<file path="config.mk">
export PLATFORM = asap7
export DESIGN_NAME = fetch_unit
export DESIGN_NICKNAME = d
export VERILOG_FILES = /design/src/rtl/fetch_unit.sv
export SDC_FILE = /design/constraint.sdc
export NUM_CORES = 1
export LEC_CHECK = 0
export ABC_AREA = 1
export BUFFER_PORTS_ARGS = -buffer_cell BUFx4_ASAP7_75t_R
export CORE_UTILIZATION = 32
export CORNER = WC
export DETAILED_ROUTE_END_ITERATION = 7
export SYNTH_ARGS = -nofsm -noshare
export SYNTH_HDL_FRONTEND = slang
export SYNTH_SLANG_ARGS = --single-unit
</file>
<file path="constraint.sdc">
# times in ps, capacitances in fF
create_clock -name Clock -period 350 [get_ports Clock]
set_input_delay 52.5 -clock Clock [delete_from_list [all_inputs] [get_ports Clock]]
set_output_delay 52.5 -clock Clock [all_outputs]
set_load 3 [all_outputs]
</file>
<file path="src/rtl/fetch_unit.sv">
// IF stage of the 16-bit CPU: owns the PC, drives instruction memory and fills the
// IF/ID register, with stall, redirect, halt detection and a saturating fetch counter.
module fetch_unit #(
    parameter logic [15:0] RESET_PC    = 16'h0000,
    parameter int unsigned MEM_BYTES   = 128,
    parameter logic [3:0]  HALT_OPCODE = 4'hF
) (
    input  logic        Clock,
    input  logic        Reset,
    input  logic        Stall,
    input  logic        Redirect,
    input  logic [15:0] RedirectTarget,
    input  logic [15:0] Instruction,
    output logic [15:0] PCAddress,
    output logic [15:0] IFID_Instruction,
    output logic [15:0] IFID_PC,
    output logic [15:0] IFID_PCPlus2,
    output logic        IFID_Valid,
    output logic        Halted,
    output logic        MisalignFlag,
    output logic [15:0] FetchCount
);

    localparam logic [15:0] ADDR_MASK = 16'(MEM_BYTES - 1);

    typedef enum logic [1:0] {
        BOOT = 2'd0,
        RUN  = 2'd1,
        HALT = 2'd2
    } state_t;

    state_t      state, state_next;
    logic [15:0] pc, pc_next;
    logic [15:0] pc_plus2;
    logic [15:0] redirect_pc;
    logic [15:0] instr_next, ifid_pc_next, ifid_pc2_next, count_next;
    logic        valid_next, misalign_next;
    logic        is_halt_word;

    // Sequential fetch and redirect both wrap inside the memory and stay word aligned.
    assign pc_plus2     = (pc + 16'd2) & ADDR_MASK;
    assign redirect_pc  = RedirectTarget & ADDR_MASK & 16'hFFFE;
    assign is_halt_word = (Instruction[15:12] == HALT_OPCODE);

    assign PCAddress = pc;
    assign Halted    = (state == HALT);

    // NOTE: every variable gets a hold/default value before the case, so no path
    // through this block leaves one unassigned and no latch is inferred.
    always_comb begin
        state_next    = state;
        pc_next       = pc;
        instr_next    = IFID_Instruction;
        ifid_pc_next  = IFID_PC;
        ifid_pc2_next = IFID_PCPlus2;
        valid_next    = IFID_Valid;
        count_next    = FetchCount;
        misalign_next = 1'b0;

        case (state)
            BOOT: begin
                state_next = RUN;
            end

            RUN: begin
                if (Redirect) begin
                    pc_next       = redirect_pc;
                    valid_next    = 1'b0;
                    misalign_next = RedirectTarget[0];
                end else if (!Stall) begin
                    instr_next    = Instruction;
                    ifid_pc_next  = pc;
                    ifid_pc2_next = pc_plus2;
                    valid_next    = 1'b1;
                    count_next    = (FetchCount == 16'hFFFF) ? FetchCount : FetchCount + 16'd1;
                    pc_next       = pc_plus2;
                    if (is_halt_word) begin
                        state_next = HALT;
                    end
                end
            end

            HALT: begin
                // The halt may have been fetched down a mispredicted path; a redirect revives it.
                valid_next = 1'b0;
                if (Redirect) begin
                    pc_next       = redirect_pc;
                    misalign_next = RedirectTarget[0];
                    state_next    = RUN;
                end
            end

            default: begin
                state_next = BOOT;
            end
        endcase
    end

    // NOTE: state uses non-blocking assignments so every register samples
    // the pre-edge values computed above, independent of statement order.
    always_ff @(posedge Clock) begin
        if (Reset) begin
            state            <= BOOT;
            pc               <= RESET_PC;
            IFID_Instruction <= 16'h0000;
            IFID_PC          <= 16'h0000;
            IFID_PCPlus2     <= 16'h0000;
            IFID_Valid       <= 1'b0;
            MisalignFlag     <= 1'b0;
            FetchCount       <= 16'h0000;
        end else begin
            state            <= state_next;
            pc               <= pc_next;
            IFID_Instruction <= instr_next;
            IFID_PC          <= ifid_pc_next;
            IFID_PCPlus2     <= ifid_pc2_next;
            IFID_Valid       <= valid_next;
            MisalignFlag     <= misalign_next;
            FetchCount       <= count_next;
        end
    end

endmodule

</file>
==> impl_metrics.yaml, run 1 <==
detailed_routing:
  route.m4.wl_um: 63
  drt_drc_violations_left: 0
  vias: 3222
  routed-wl-m3_um: 416
  wl_um: 896
  firstDrtPassIters: 2
  route.layer.m2.wl_um: 384
  viasPerCell: 5.48
  ant_nets: 0
  drt_iter0_markers: 19
  wl_per_cell_um: 1.52
die:
  core_area_um2: 135
  die-width_um: 13.7
  ioPinCount: 119
  die-area_um2: 189
  rows: 43
  die_y_um: 13.7
  initial_core_util_pct: 32.6
place:
  gp_congestion: 0.525
  portBuffers: 79
  dpl.hpwl_um: 719
  placed_area_um2: 55.6
sta:
  hold_violations: 0
  setup_slack_ps: -10.3
  fmax_mhz: 2780
  setup_violations: 9
  whs_ps: 4.51
  rsz0062_at_grt: "yes"
  fin_crit_ps: 360
  min_period_over_period_pct: 103
  worst_slew_pin_slew_ps: 160
  relSlewSlack_pct: 49.9
  final_max_slew_viol_count: 0
  fin_worst_skew_ps: 5.89
  setup_tns_ps: -65.1
finish:
  drive_above_1_share_pct: 50.6
  diodes: 0
  post-route-cell-area_um2: 59.5
  syn_to_final_growth_pct: 34.7
  nFillCells: 754
  nNetsFinal: 537
logic_synthesis:
  synth_seq_cells: 54
  synth.distinct_cells: 26
  synthFlopType: "DFFHQNx1"
  ys_async_sr_fraction_pct: 0
  synth_common_cells: "INVx1, DFFHQNx1, OA21x2"
  yosys_warnings: 1
  synth.most_common_cell: "INVx1"
  netlist.area_leader.share_pct: 35.7
  yosysTopAreaCell: "DFFHQNx1"
  syn_area_um2: 44.1
  avgSynthCellArea_um2: 0.119
  ys_seq_area_share_pct: 35.7
  synthTopCellsByArea: "DFFHQNx1, OA21x2, AOI21x1"
  synth_cells: 371
worst_setup_path:
  worstSetupPathType: "reg2reg"
  required_ps: 417
  arrival_ps: 427
  r2r_cells: 9
  crit_fanout: 6
  cp-end-kind: "register"
  worstSetupStartpointType: "register"
status:
  status: "complete, but fails checks"
  violations: "setup timing"
global_routing:
  grt_pass1_vias: 3126
  grt-ovfl-total: 0
  grt_usage_pct: 5.81
  grt_pass1_wl_mm: 1.44
  grt_max_degree: 29
power:
  p_leak_nw: 893
  ir_worst_vdd_mv: 1.91
  pwr_density_cell_nw_per_um2: 5540
clock_tree:
  cts_tree: "built"
  clk_path_buf_depth: 2
  insertion_delay_ps: 87
  root_buffer: "BUFx4"
  cts_made_buffers: 5
  path_clk_slew_ps: 47
  htree_levels: 2
  cts.sinks: 54
flow_run:
  maxCapViolCount: 0
hold_path:
  hp-class: "in2reg"
  hold_path_depth: 3
## kinds of logic (layout without fill, tap and decap cells)
family,count (synthesis),in the layout,share of synthesized area (%)
AO/OA/AOI/OAI,111,111,26.8
buffers and inverters,113,215,15.4
other,1,30,0.0991
flip-flops,54,54,35.7
XOR/XNOR,5,5,1.82
AND/OR/NAND/NOR,87,87,20.3
## worst max-delay path, stage by stage (launching register included)
cell      delay [ps]
DFFHQNx1          90
BUFx3             37
INVx3             14
NOR2x2            18
BUFx3             30
AO21x1            35
NAND2x1           31
BUFx3             46
AOI21x1           19
AOI21x1           19
## stage by stage
| stage | worst slack, ps | cells | total power [mW] | utilization (%) |
|---|---|---|---|---|
| finish | -10.3 | 588 | 0.329 | 43.9 |
| global placement | 2.83 | 558 | 0.235 | 41.0 |
| global route | -22.8 | 588 | 0.340 | 43.9 |
| CTS | -11.0 | 575 | 0.330 | 42.6 |
| detailed placement | 2.61 | 558 | 0.235 | 41.0 |
| floorplan | -3.33 | 400 | 0.217 | - |
## power breakdown
part	switching, mW	internal (mW)
combinational	0.0391	0.0376
clock	0.0479	0.0486
sequential	0.00321	0.152
total	0.0902	0.238
## final cells by class
| class | instances | area (um2) | area share (%) |
|---|---|---|---|
| tap | 86 | 2.51 | 4.22 |
| inverter | 66 | 3.13 | 5.27 |
| sequential | 54 | 15.7 | 26.5 |
| clock inverter | 1 | 0.117 | 0.196 |
| multi-input combinational | 203 | 21.9 | 36.9 |
| clock buffer | 7 | 1.06 | 1.79 |
| timing repair buffer | 141 | 13.6 | 23.0 |
| tie | 30 | 1.31 | 2.21 |
## state kept, by name (all words and copies together) (netlist names)
| signal | cells |
|---|---|
| FetchCount | 16 |
| IFID_Instruction | 16 |
| IFID_PC | 6 |
| IFID_PCPlus2 | 6 |
| IFID_Valid | 1 |
| MisalignFlag | 1 |
| PCAddress | 6 |
| state | 2 |
## cells in the final DEF (no fill, tap or decap)
master and n:
BUFx2 30, AOI21x1 28, XNOR2x2 1, BUFx4 81, OA211x2 3, AND2x2 9
AND2x4 2, BUFx24 1, INVx6 1, INVx1 51, TIELOx1 30, AO21x1 14
OA21x2 54, XOR2x2 4, NAND2x2 7, BUFx6f 8, INVx3 2, AND3x1 3
AND4x1 1, AOI211x1 1, DFFHQNx1 54, NAND3x2 1, NOR2x2 9, BUFx3 24
NOR3x1 1, BUFx10 1, NAND3x1 5, INVx2 13, BUFx4f 3, NOR2x1 23
NAND2x1 26, OAI21x1 11
## routing by layer
layer  global-route usage [%]  part of all wire (%)
M2                       12.9                    43
M3                       11.5                    46
M4                       2.23                   7.0
M5                       1.67                   3.6
M6                          0                     0
M7                          0                     0
## path summary, 6_finish.rpt
path	start	to	slack, ps
worst max-delay path	state[1]	PCAddress[5]	-10
worst min-delay path	RedirectTarget[4]	PCAddress[4]	5
worst min register to register	IFID_PCPlus2[6]	IFID_PCPlus2[6]	99
worst max register to register	state[1]	PCAddress[5]	-10
## timing repair
action	CTS	global route
setup buffers	8	13
gates cloned	1	0
pin swaps	4	17
resized for setup	13	27
hold buffers	0	0
setup endpoints to repair	24	53
endpoints found under the hold margin	0	0
No activity file was read; power rests on OpenSTA's default activity.
==> inputs of run 2 (changes only) <==
Settings changed: CORE_ASPECT_RATIO set to 1.75, SLEW_MARGIN set to 20.
==> impl_metrics.yaml, run 2 (synthesis results as in run 1) <==
die:
  initial_core_util_pct: 32.6
  die-width_um: 10.9
  rows: 57
  die-area_um2: 191
  ioPinCount: 119
  die_y_um: 17.5
  core_area_um2: 135
clock_tree:
  cts_made_buffers: 5
  root_buffer: "BUFx4"
  clk_path_buf_depth: 2
  htree_levels: 2
  cts_tree: "built"
  path_clk_slew_ps: 47
  cts-hold-fix-buffers: 0
  cts.sinks: 54
  insertion_delay_ps: 86
sta:
  relSlewSlack_pct: 49.8
  worst_slew_pin_slew_ps: 161
  final_max_slew_viol_count: 0
  setup_violations: 8
  rsz0062_at_grt: "yes"
  whs_ps: 6.16
  fmax_mhz: 2810
  min_period_over_period_pct: 102
  setup_slack_ps: -6.19
  fin_worst_skew_ps: 5.78
  fin_crit_ps: 356
  setup_tns_ps: -24.9
  hold_violations: 0
place:
  placed_area_um2: 56.9
  gp_congestion: 0.524
  portBuffers: 79
  pre_cts_ws_ps: -0.0981
  dpl.hpwl_um: 750
detailed_routing:
  viasPerCell: 5.14
  firstDrtPassIters: 2
  drt_drc_violations_left: 0
  wl_um: 942
  ant_nets: 0
  vias: 3148
  drt_iter0_markers: 21
  wl_per_cell_um: 1.54
global_routing:
  grt_pass1_vias: 3247
  grt_max_degree: 29
  use_m3_pct: 13.4
  grt_pass1_wl_mm: 1.49
  grt_usage_pct: 6.03
  busiest_layer: "M3"
  use_m2_pct: 11.4
  grt-ovfl-total: 0
  use_m4_pct: 2.30
power:
  p_clk_share_pct: 32.7
  pwr_density_cell_nw_per_um2: 5760
  swShare_pct: 26.0
  p_leak_nw: 884
  total_power_mw: 0.344
  power_frac_seq_pct: 45.2
  p_comb_share_pct: 22.1
  switching_power_mw: 0.0895
  p_int_mw: 0.254
  ir_worst_vdd_mv: 1.83
finish:
  nNetsFinal: 534
  drive_above_1_share_pct: 49.2
  syn_to_final_growth_pct: 35.4
  diodes: 0
  layout_commonest_cell: "BUFx4"
  final_cell_mix: "BUFx4, DFFHQNx1, OA21x2"
  reg.largest.list: "FetchCount (16), IFID_Instruction (16)"
  post-route-cell-area_um2: 59.8
status:
  violations: "setup timing"
  status: "complete, but fails checks"
hold_path:
  hp-start: "RedirectTarget[6]"
  hp-class: "in2reg"
worst_setup_path:
  required_ps: 415
  crit_fanout: 6
  worstSetupStartpointType: "register"
  r2r_slack_ps: -6
  r2r_start: "state[0]"
  worstSetupPathType: "reg2reg"
  crit_path_start: "state[0]"
  arrival_ps: 421
  cp-end-kind: "register"
flow_run:
  maxCapViolCount: 0
[run 2: cell count changes in the layout (fill, tap and decap cells not counted), sizes merged]
cell / before / now
BUF: 148 / 145
INV: 67 / 66
[run 2: power groups by stage]
stage	clock [mW]	combinational [mW]	sequential (mW)
global placement	0	0.0731	0.162
CTS	0.115	0.0754	0.156
detailed placement	0	0.0735	0.162
floorplan	0	0.0545	0.162
finish	0.112	0.0761	0.156
global route	0.118	0.0800	0.156
[run 2: final timing paths]
path / to / cells past startpoint
hold reg to reg: IFID_PCPlus2[2] / 2
hold / removal: PCAddress[6] / 3
setup reg to reg: PCAddress[4] / 8
setup / recovery: PCAddress[4] / 8
[run 2: critical path, stage by stage, from the launching register on]
cell and delay, ps:
DFFHQNx1 93, BUFx3 39, NOR2x2 21, BUFx3 29, AO21x1 33, NAND2x1 26, BUFx6f 37, AO21x1 36
AOI21x1 20
[run 2: timing repair]
| item | 4_1_cts | 5_1_grt |
|---|---|---|
| setup endpoints to repair | 23 | 35 |
| pin swaps | 4 | 13 |
| setup buffers | 3 | 8 |
| gates cloned | 1 | 1 |
| resized for setup | 14 | 14 |
[run 2: cell type report]
type	instances	area, um2
multi-input cells	203	21.7
fillers	780	75.7
tie cells	30	1.31
inverters	66	3.11
well taps	114	3.32
clock buffers	7	1.39
flip-flops and latches	54	15.7
repair buffers	138	13.2
[run 2: layer usage]
layer | share of wire, % | routed length, um
M2 | 36 | 341
M3 | 51 | 485
M4 | 7.3 | 69
M5 | 4.8 | 45
M6 | 0 | 0
M7 | 0 | 0
[run 2: per-stage QoR]
| step | utilization [%] | std cells |
|---|---|---|
| 6_report | 44.1 | 612 |
| 5_1_grt | 44.1 | 612 |
| 4_1_cts | 43.4 | 603 |
| 3_5_place_dp | 42.0 | 592 |
| 3_3_place_gp | 42.0 | 592 |
| 2_1_floorplan | - | 400 |
